$ cat src/rtl/arbitro_fifos.sv
// -----------------------------------------------------------------------------
// arbitro_fifos
//   Four-lane ingress buffer with a round-robin output arbiter. Every lane owns
//   a small FIFO. Each cycle with ready high, one word is granted from the first
//   non-empty lane, searching upward from the round-robin pointer. The granted
//   word is presented on registered outputs. A word that arrives at a full lane
//   that is not being drained is dropped, and this sets a sticky error flag.
//
// Parameters
//   DATA_WIDTH  width of lane and output data (default 8)
//   FIFO_DEPTH  entries per lane FIFO, power of two, >= 2 (default 4)
//
// Ports
//   clk                       rising-edge clock
//   reset_L                   asynchronous active-low reset
//   data_in0..3 / valid_in0..3  lane words and their qualifiers
//   ready                     downstream accepts one word this cycle
//   data_out / valid_out / lane_out  granted word, qualifier, source lane (registered)
//   full0..3                  lane FIFO holds FIFO_DEPTH entries
//   idle                      every FIFO empty and valid_out low
//   error                     sticky overflow flag
//
// Optional feature
//   ALMOST_FULL_EN  adds almost_full0..3, high when a lane holds >= FIFO_DEPTH-1
//                   entries, so upstream can pause before words are dropped.
// -----------------------------------------------------------------------------
module arbitro_fifos #(
    parameter int DATA_WIDTH = 8,
    parameter int FIFO_DEPTH = 4
) (
    input  logic                  clk,
    input  logic                  reset_L,
    input  logic [DATA_WIDTH-1:0] data_in0,
    input  logic [DATA_WIDTH-1:0] data_in1,
    input  logic [DATA_WIDTH-1:0] data_in2,
    input  logic [DATA_WIDTH-1:0] data_in3,
    input  logic                  valid_in0,
    input  logic                  valid_in1,
    input  logic                  valid_in2,
    input  logic                  valid_in3,
    input  logic                  ready,
    output logic [DATA_WIDTH-1:0] data_out,
    output logic                  valid_out,
    output logic [1:0]            lane_out,
    output logic                  full0,
    output logic                  full1,
    output logic                  full2,
    output logic                  full3,
    output logic                  idle,
    output logic                  error
`ifdef ALMOST_FULL_EN
    ,
    output logic                  almost_full0,
    output logic                  almost_full1,
    output logic                  almost_full2,
    output logic                  almost_full3
`endif
);

    localparam int PW = $clog2(FIFO_DEPTH);
    localparam int CW = PW + 1;
    localparam logic [CW-1:0] DEPTH_C = CW'(FIFO_DEPTH);

    logic [DATA_WIDTH-1:0] w_data_in [4];
    logic [3:0]            w_valid_in;

    logic [DATA_WIDTH-1:0] r_mem   [4][FIFO_DEPTH];
    logic [PW-1:0]         r_wptr  [4];
    logic [PW-1:0]         r_rptr  [4];
    logic [CW-1:0]         r_count [4];
    logic [1:0]            r_rr_ptr;

    logic                  w_grant_valid;
    logic [1:0]            w_grant_lane;
    logic [1:0]            w_idx;
    logic [3:0]            w_pop;
    logic [3:0]            w_push;
    logic [3:0]            w_overflow;

    assign w_data_in[0] = data_in0;
    assign w_data_in[1] = data_in1;
    assign w_data_in[2] = data_in2;
    assign w_data_in[3] = data_in3;
    assign w_valid_in   = {valid_in3, valid_in2, valid_in1, valid_in0};

    // Round-robin search. Scanning from the farthest offset down to offset 0
    // leaves the nearest non-empty lane as the final winner. Only registered
    // counts are used, so a word written this cycle can never be granted in the
    // same cycle.
    always_comb begin
        w_grant_valid = 1'b0;
        w_grant_lane  = r_rr_ptr;
        w_idx         = r_rr_ptr;
        if (ready) begin
            for (int i = 3; i >= 0; i--) begin
                w_idx = r_rr_ptr + 2'(i);
                if (r_count[w_idx] != '0) begin
                    w_grant_valid = 1'b1;
                    w_grant_lane  = w_idx;
                end
            end
        end
    end

    // A full lane can still accept a word when it is drained on the same edge.
    always_comb begin
        w_pop      = '0;
        w_push     = '0;
        w_overflow = '0;
        for (int l = 0; l < 4; l++) begin
            w_pop[l]      = w_grant_valid && (w_grant_lane == 2'(l));
            w_push[l]     = w_valid_in[l] && ((r_count[l] != DEPTH_C) || w_pop[l]);
            w_overflow[l] = w_valid_in[l] && (r_count[l] == DEPTH_C) && !w_pop[l];
        end
    end

    // Storage has no reset. Stale contents are unreachable once the counts clear.
    always_ff @(posedge clk) begin
        for (int l = 0; l < 4; l++) begin
            if (w_push[l]) begin
                r_mem[l][r_wptr[l]] <= w_data_in[l];
            end
        end
    end

    always_ff @(posedge clk or negedge reset_L) begin
        if (!reset_L) begin
            for (int l = 0; l < 4; l++) begin
                r_wptr[l]  <= '0;
                r_rptr[l]  <= '0;
                r_count[l] <= '0;
            end
            r_rr_ptr  <= 2'd0;
            data_out  <= '0;
            lane_out  <= 2'd0;
            valid_out <= 1'b0;
            error     <= 1'b0;
        end else begin
            for (int l = 0; l < 4; l++) begin
                if (w_push[l]) begin
                    r_wptr[l] <= r_wptr[l] + PW'(1);
                end
                if (w_pop[l]) begin
                    r_rptr[l] <= r_rptr[l] + PW'(1);
                end
                case ({w_push[l], w_pop[l]})
                    2'b10:   r_count[l] <= r_count[l] + CW'(1);
                    2'b01:   r_count[l] <= r_count[l] - CW'(1);
                    default: r_count[l] <= r_count[l];
                endcase
            end
            valid_out <= w_grant_valid;
            if (w_grant_valid) begin
                data_out <= r_mem[w_grant_lane][r_rptr[w_grant_lane]];
                lane_out <= w_grant_lane;
                r_rr_ptr <= w_grant_lane + 2'd1;
            end
            if (|w_overflow) begin
                error <= 1'b1;
            end
        end
    end

    assign full0 = (r_count[0] == DEPTH_C);
    assign full1 = (r_count[1] == DEPTH_C);
    assign full2 = (r_count[2] == DEPTH_C);
    assign full3 = (r_count[3] == DEPTH_C);
    assign idle  = (r_count[0] == '0) && (r_count[1] == '0) &&
                   (r_count[2] == '0) && (r_count[3] == '0) && !valid_out;

`ifdef ALMOST_FULL_EN
    localparam logic [CW-1:0] ALMOST_C = CW'(FIFO_DEPTH - 1);
    assign almost_full0 = (r_count[0] >= ALMOST_C);
    assign almost_full1 = (r_count[1] >= ALMOST_C);
    assign almost_full2 = (r_count[2] >= ALMOST_C);
    assign almost_full3 = (r_count[3] >= ALMOST_C);
`endif

endmodule

$ cat config.mk
export PLATFORM = asap7
export DESIGN_NAME = arbitro_fifos
export DESIGN_NICKNAME = d
export VERILOG_FILES = /design/src/rtl/arbitro_fifos.sv
export SDC_FILE = /design/constraint.sdc
export NUM_CORES = 1
export LEC_CHECK = 0
export BUFFER_PORTS_ARGS = -buffer_cell BUFx2_ASAP7_75t_R
export CAP_MARGIN = 20
export CORE_ASPECT_RATIO = 2
export CORE_MARGIN = 1
export CORE_UTILIZATION = 35
export CORNER = TC
export DETAILED_ROUTE_END_ITERATION = 10
export PLACE_DENSITY = 0.51
export SYNTH_ARGS = -nofsm -noshare
export SYNTH_HDL_FRONTEND = slang
export SYNTH_SLANG_ARGS = --single-unit
$ cat constraint.sdc
# times in ps, capacitances in fF
create_clock -name clk -period 1270 [get_ports clk]
set_clock_uncertainty 20 [all_clocks]
set_input_delay 0 -clock clk [delete_from_list [all_inputs] [get_ports clk]]
set_output_delay 0 -clock clk [all_outputs]
set_load 2 [all_outputs]
==> results_dict.tcl, run 1 <==
set metrics [dict create \
    status "finished, final reports clean" \
    cts_buffers 17 \
    finalCriticalPeriod_ps 772.8 \
    synth.most_common_cell "DFFHQNx1" \
    fill_cells 1796 \
    drt_drc_violations_left 0 \
    row_count 99 \
    slowest_stage "AOI211x1" \
    ff_latch_area_um2 53.25 \
    cp_data_arrival_time_ps 818 \
    core_um2 358.0 \
    synth_cells 898 \
    cts_setup_buffers 0 \
    hold_viol 0 \
    worst_pin_slew_ps 241.4 \
    grt-busiest-layer "M3" \
    cpPeakStageDelay_ps 162 \
    use_m4_pct 1.880 \
    drtIter0Drc 204 \
    synthTopCellsByCount "128 x DFFHQNx1, 113 x OA21x2, 112 x NAND2x1, 102 x AO21x1, 48 x AND3x1" \
    whs_ps 3.028 \
    worstSetupEndpointType "register" \
    fin_setup_tns_ps 0 \
    first_pass_iters 4 \
    ios 56 \
    multi_input_area_um2 64.56 \
    r2r_start "r_rr_ptr[0]" \
    required_ps 1316 \
    async_reset_ff_share_pct 24.71 \
    fmax_mhz 1294 \
    yosysSeqAreaShare_pct 42.02 \
    drive_gt1_share_pct 44.54 \
    synth-seq-cells 170 \
    first_global_vias 8566 \
    synth.distinct_cells 43 \
    ys_warn_count 1 \
    synth_largest_area_cell "DFFHQNx1" \
    avgSynthCellArea_um2 0.1411 \
    wl_per_cell_um 2.569 \
    slew_headroom_pct 24.56 \
    num-nets-final 1198 \
    synth_area_um2 126.7 \
    start_kind "register" \
    ir_drop_mv 1.682 \
    grt_max_degree 62 \
    start_util_pct 35.40 \
    grt_pass1_wl_um 5110 \
    critPathCapture "data_out[1]" \
    p_leak_nw 117.9 \
    rr_endpoint "data_out[1]" \
    r2r_cells 10 \
    root_buffer "BUFx8" \
    grt_util_m3_pct 24.53 \
    rsz0062_at_grt "no" \
    cts_tree "done" \
    critPathKind "reg2reg" \
    setup_viol 0 \
    grt_remaining_overflow 0 \
    clk_pin_slew_ps 14 \
    clk_latency_ps 84 \
    synth_ff_type "DFFHQNx1" \
    path_max_fanout 61 \
    rrSetupSlack_ps 497 \
    die-area_um2 446.8 \
    worstPathCellList "INVx1, AO33x2, AND2x2, AOI21x1, BUFx3, NAND2x2, AOI211x1, NOR2x2, AO31x2, AOI221x1" \
    cts_resized 0 \
    numPortBuffers 55 \
    avgViaCountPerCell 6.834 \
    die-height_um 28.91 \
    grt_use_m2_pct 16.61 \
    grt.total_usage_pct 9.561 \
    ctsLongestPathBuffers 2 \
    htree_levels 4 \
    drt_wl_total_um 3519 \
    hold_path.class "in2reg" \
    cts_sinks 170 \
    crit_path_start "r_rr_ptr[0]" \
    die_width_um 15.46 \
    drv_slew 0 \
    n_antenna_cell 0 \
    vias 9363 \
    drtAntennaViolNets 0 \
    finalCritPeriodShare_pct 60.85 \
    area_growth_pct 22.71 \
    routabilityCongestion 0.6061 \
    hpwl_um 2557 \
    p_per_area_nw_per_um2 7207 \
    synth_top_area_share_pct 29.45 \
    synthTopCellsByArea "DFFHQNx1 29%, DFFASRHQNx1 13%, OA21x2 9.1%" \
    cap_violations 0 \
]
[kinds of logic after synthesis]
family          after synthesis  share of synthesized area, %
compound gates              315                         27.89
xor+xnor                     26                         3.290
buf+inv                     113                         7.006
flops                       170                         42.02
other cells                   1                       0.03451
simple gates                273                         19.77
[layer usage]
| metal | vias to the layer above | wire, um | share of wire, % |
|---|---|---|---|
| M3 | 376 | 2156 | 61 |
| M4 | 59 | 135 | 3.8 |
| M2 | 5281 | 1136 | 32 |
| M5 | 0 | 90 | 2.6 |
| M1 | 3647 | - | - |
| M7 | - | 0 | 0 |
| M6 | 0 | 0 | 0 |
[critical path, delay by kind of cell, from the launching register on]
family                 cells  cell delay, ps
and+or+nand+nor            3             228
buffers and inverters      2             110
AOI/OAI and AO/OA          5             271
DFF                        1              92
[power breakdown]
part	switching (W)	leakage, nW	internal [W]
registers	0.0000776	36.8	0.000300
logic	0.000262	69.9	0.000297
clock network	0.0000758	11.1	0.000108
[placed cells by master, fill, tap and decap left out, types with 2 or more instances in the layout]
master,n
AND2x2,29
AND3x1,48
AND3x2,2
AND3x4,2
AND4x1,3
AND5x1,2
AO21x1,102
AO21x2,5
AO221x1,35
AO31x2,9
AO32x1,10
AO33x2,3
AOI211x1,2
AOI21x1,5
AOI221x1,9
BUFx16f,16
BUFx2,271
BUFx3,2
CKINVDCx5p33,3
CKINVDCx6p67,2
DFFASRHQNx1,42
DFFHQNx1,128
INVx1,40
INVx2,2
INVx3,2
INVx5,3
NAND2x1,112
NAND2x2,2
NAND3x1,3
NOR2x1,35
OA211x2,16
OA21x2,113
OR2x2,4
OR3x1,15
OR4x1,14
TIEHIx1,42
XNOR2x2,19
XOR2x2,7
[metrics by stage]
stage / power (W) / area, um2 / setup slack, ps / cells / util [%]
after detailed placement: 0.0009079 / 131.5 / 545.5 / 1123 / 36.73
after global placement: 0.0009052 / 131.5 / 552.0 / 1123 / 36.73
after floorplan: 0.0008569 / 128.5 / 815.5 / 939 / -
final: 0.001121 / 155.5 / 497.2 / 1370 / 43.44
after global routing: 0.001154 / 155.5 / 475.2 / 1370 / 43.44
after CTS: 0.001120 / 155.5 / 540.3 / 1370 / 43.44
[state kept, by name, indices dropped and copies added (netlist names)]
register and cells:
data_out 8, r_wptr 8, r_mem 128, error 1, r_rr_ptr 2, r_count 12
lane_out 2, r_rptr 8, valid_out 1
[how the worst min path moves through the flow]
| stage | endpoint | cells after the start | from |
|---|---|---|---|
| finish | r_count[9] | 6 | valid_in0 |
| detailed placement | r_mem[3][22] | 2 | data_in3[6] |
| global placement | r_mem[3][22] | 2 | data_in3[6] |
| CTS | r_count[9] | 6 | valid_in0 |
| global route | r_count[3] | 6 | valid_in2 |
| floorplan | data_out[0] | 0 | reset_L |
[area by class of cell]
class / instances / area share [%]
Timing Repair Buffer: 272 / 12.77
Tap cell: 198 / 3.713
Sequential cell: 170 / 34.24
Multi-Input combinational cell: 614 / 41.52
Inverter: 42 / 1.200
Clock inverter: 11 / 1.434
Clock buffer: 21 / 3.947
Tie cell: 42 / 1.181
[timing repair]
item	4_1_cts	5_1_grt
hold endpoints to repair	202	0
hold buffers	215	0
endpoints found under the setup margin	0	0
(Power assumes the default switching activity.)
==> inputs of run 2 (changes only) <==
Settings changed: PLACE_DENSITY 0.51 to 0.53.
Clock period 1270 ps to 620 ps, I/O delays scaled along.
==> results_dict.tcl, run 2 (synthesized netlist as in run 1, its figures left out) <==
set metrics [dict create \
    status "finished, final reports clean" \
    rrSetupSlack_ps 53 \
    r2r_start "r_count[9]" \
    m3_wirelength_um 2033 \
    die-height_um 28.91 \
    cts_tree "done" \
    n_antenna_cell 0 \
    area_growth_pct 23.50 \
    rsz0062_at_grt "no" \
    numPortBuffers 55 \
    drv_slew 0 \
    routabilityCongestion 0.5962 \
    grt_remaining_overflow 0 \
    cp_num_cells 10 \
    root_buffer "BUFx8" \
    row_count 99 \
    slowest_stage "DFFASRHQNx1" \
    drtAntennaViolNets 0 \
    fmax_mhz 1765 \
    cpLargestDelayFamily "compound AO/OA/AOI/OAI gates" \
    grt_use_m2_pct 16.65 \
    worst_pin_slew_ps 213.6 \
    hpwl_um 2509 \
    grt.total_usage_pct 9.310 \
    grt_util_m3_pct 22.97 \
    r2r_cells 10 \
    drt_drc_violations_left 0 \
    grt_pass1_wl_um 4997 \
    cpPeakStageDelay_ps 78 \
    cp.buffers_inverters 1 \
    vias 9463 \
    grt-busiest-layer "M3" \
    final_util_pct 43.72 \
    slew_headroom_pct 33.26 \
    final_cells 1381 \
    use_m4_pct 1.619 \
    cap_violations 0 \
    drive_gt1_share_pct 45.05 \
    dr_wl_m4_um 146 \
    p_total_w 0.002305 \
    htree_levels 4 \
    critPathCapture "data_out[1]" \
    clk_pin_slew_ps 15 \
    fin_setup_tns_ps 0 \
    rr_endpoint "data_out[1]" \
    avgViaCountPerCell 6.852 \
    die-area_um2 446.8 \
    hold_viol 0 \
    cts_resized 0 \
    cts_setup_buffers 0 \
    required_ps 654 \
    first_pass_iters 5 \
    ir_drop_mv 3.520 \
    p_leak_nw 119.4 \
    ios 56 \
    worstPathCellList "AND3x2, AO33x2, AND2x2, AOI21x1, BUFx3, AO32x1, AOI21x1, NOR2x2, AO21x1, AOI221x1" \
    dp_cells 1132 \
    cts_sinks 170 \
    crit_path_start "r_count[9]" \
    die_width_um 15.46 \
    num-nets-final 1209 \
    cp_data_arrival_time_ps 601 \
    wl_per_cell_um 2.487 \
    start_util_pct 35.40 \
    drt_wl_total_um 3434 \
    finalCritPeriodShare_pct 91.39 \
    worstSetupEndpointType "register" \
    layout_common_cells "272 x BUFx2, 128 x DFFHQNx1, 113 x OA21x2, 112 x NAND2x1, 102 x AO21x1" \
    largest_register_ff_count 128 \
    finalCriticalPeriod_ps 566.6 \
    final_common_cell "BUFx2" \
    drtIter0Drc 335 \
    wl_m2_um 1120 \
    grt_max_degree 43 \
    critPathKind "reg2reg" \
    path_max_fanout 34 \
    core_um2 358.0 \
    cts_buffers 17 \
    ctsLongestPathBuffers 2 \
    path_common_cell "AOI21x1" \
    fill_cells 1797 \
    start_kind "register" \
    hold_path.class "in2async" \
    p_per_area_nw_per_um2 14720 \
    first_global_vias 8551 \
    setup_viol 0 \
    clk_latency_ps 81 \
]
-- run 2: changes by cell type in the layout (fill, tap and decap cells not counted) --
cell,delta
BUFx3,+8
INVx6,+4
BUFx10,-1
BUFx2,+1
BUFx6f,+1
CKINVDCx5p33,-1
CKINVDCx8,+1
INVx3,-1
INVx5,-1
-- run 2: layer usage --
| metal | part of all wire, % | vias up |
|---|---|---|
| M2 | 33 | 5304 |
| M5 | 3.9 | 0 |
| M1 | - | 3669 |
| M4 | 4.3 | 67 |
| M6 | 0 | 0 |
| M3 | 59 | 423 |
| M7 | 0 | - |
-- run 2: worst reg2reg max path: cells and delay by family (launching register included) --
family	cells	stage delay, ps
buf+inv	1	61
simple gates	3	143
flops	1	78
compound gates	6	238
-- run 2: per-stage QoR --
stage	hold slack, ps	worst slack [ps]	instance area (um2)
finish	5.409	53.35	156.5
floorplan	-41.16	165.5	128.5
global route	9.487	38.42	156.5
CTS	5.966	62.02	156.5
detailed placement	11.13	67.07	132.3
global placement	10.92	72.20	132.3
-- run 2: worst min path at each step --
stage | start | depth (start not counted) | endpoint | slack [ps]
after global routing | data_in3[3] | 7 | r_mem[3][19] | 9
after CTS | ready | 6 | valid_out | 6
after global placement | data_in3[3] | 2 | r_mem[3][11] | 11
after detailed placement | data_in3[3] | 2 | r_mem[3][27] | 11
after floorplan | reset_L | 0 | data_out[0] | -41
final | reset_L | 6 | r_wptr[6] | 5
-- run 2: layout make-up --
class | count | area (um2) | share of cell area, %
Clock buffer | 19 | 5.861 | 3.745
Clock inverter | 13 | 2.522 | 1.612
Inverter | 42 | 1.866 | 1.192
Multi-Input combinational cell | 614 | 64.56 | 41.25
Sequential cell | 170 | 53.25 | 34.02
Tap cell | 198 | 5.774 | 3.689
Tie cell | 42 | 1.837 | 1.174
Timing Repair Buffer | 283 | 20.85 | 13.32
-- run 2: what timing repair did --
item	CTS	global route
setup endpoints to repair	0	0
hold endpoints to repair	204	0
hold buffers	217	0
-- run 2: where the power goes --
part / internal, W / total [W] / switching [W]
Combinational: 0.000617 / 0.00116 / 0.000542
Sequential: 0.000614 / 0.000768 / 0.000154
Clock: 0.000217 / 0.000377 / 0.000160
Total: 0.00145 / 0.00230 / 0.000857
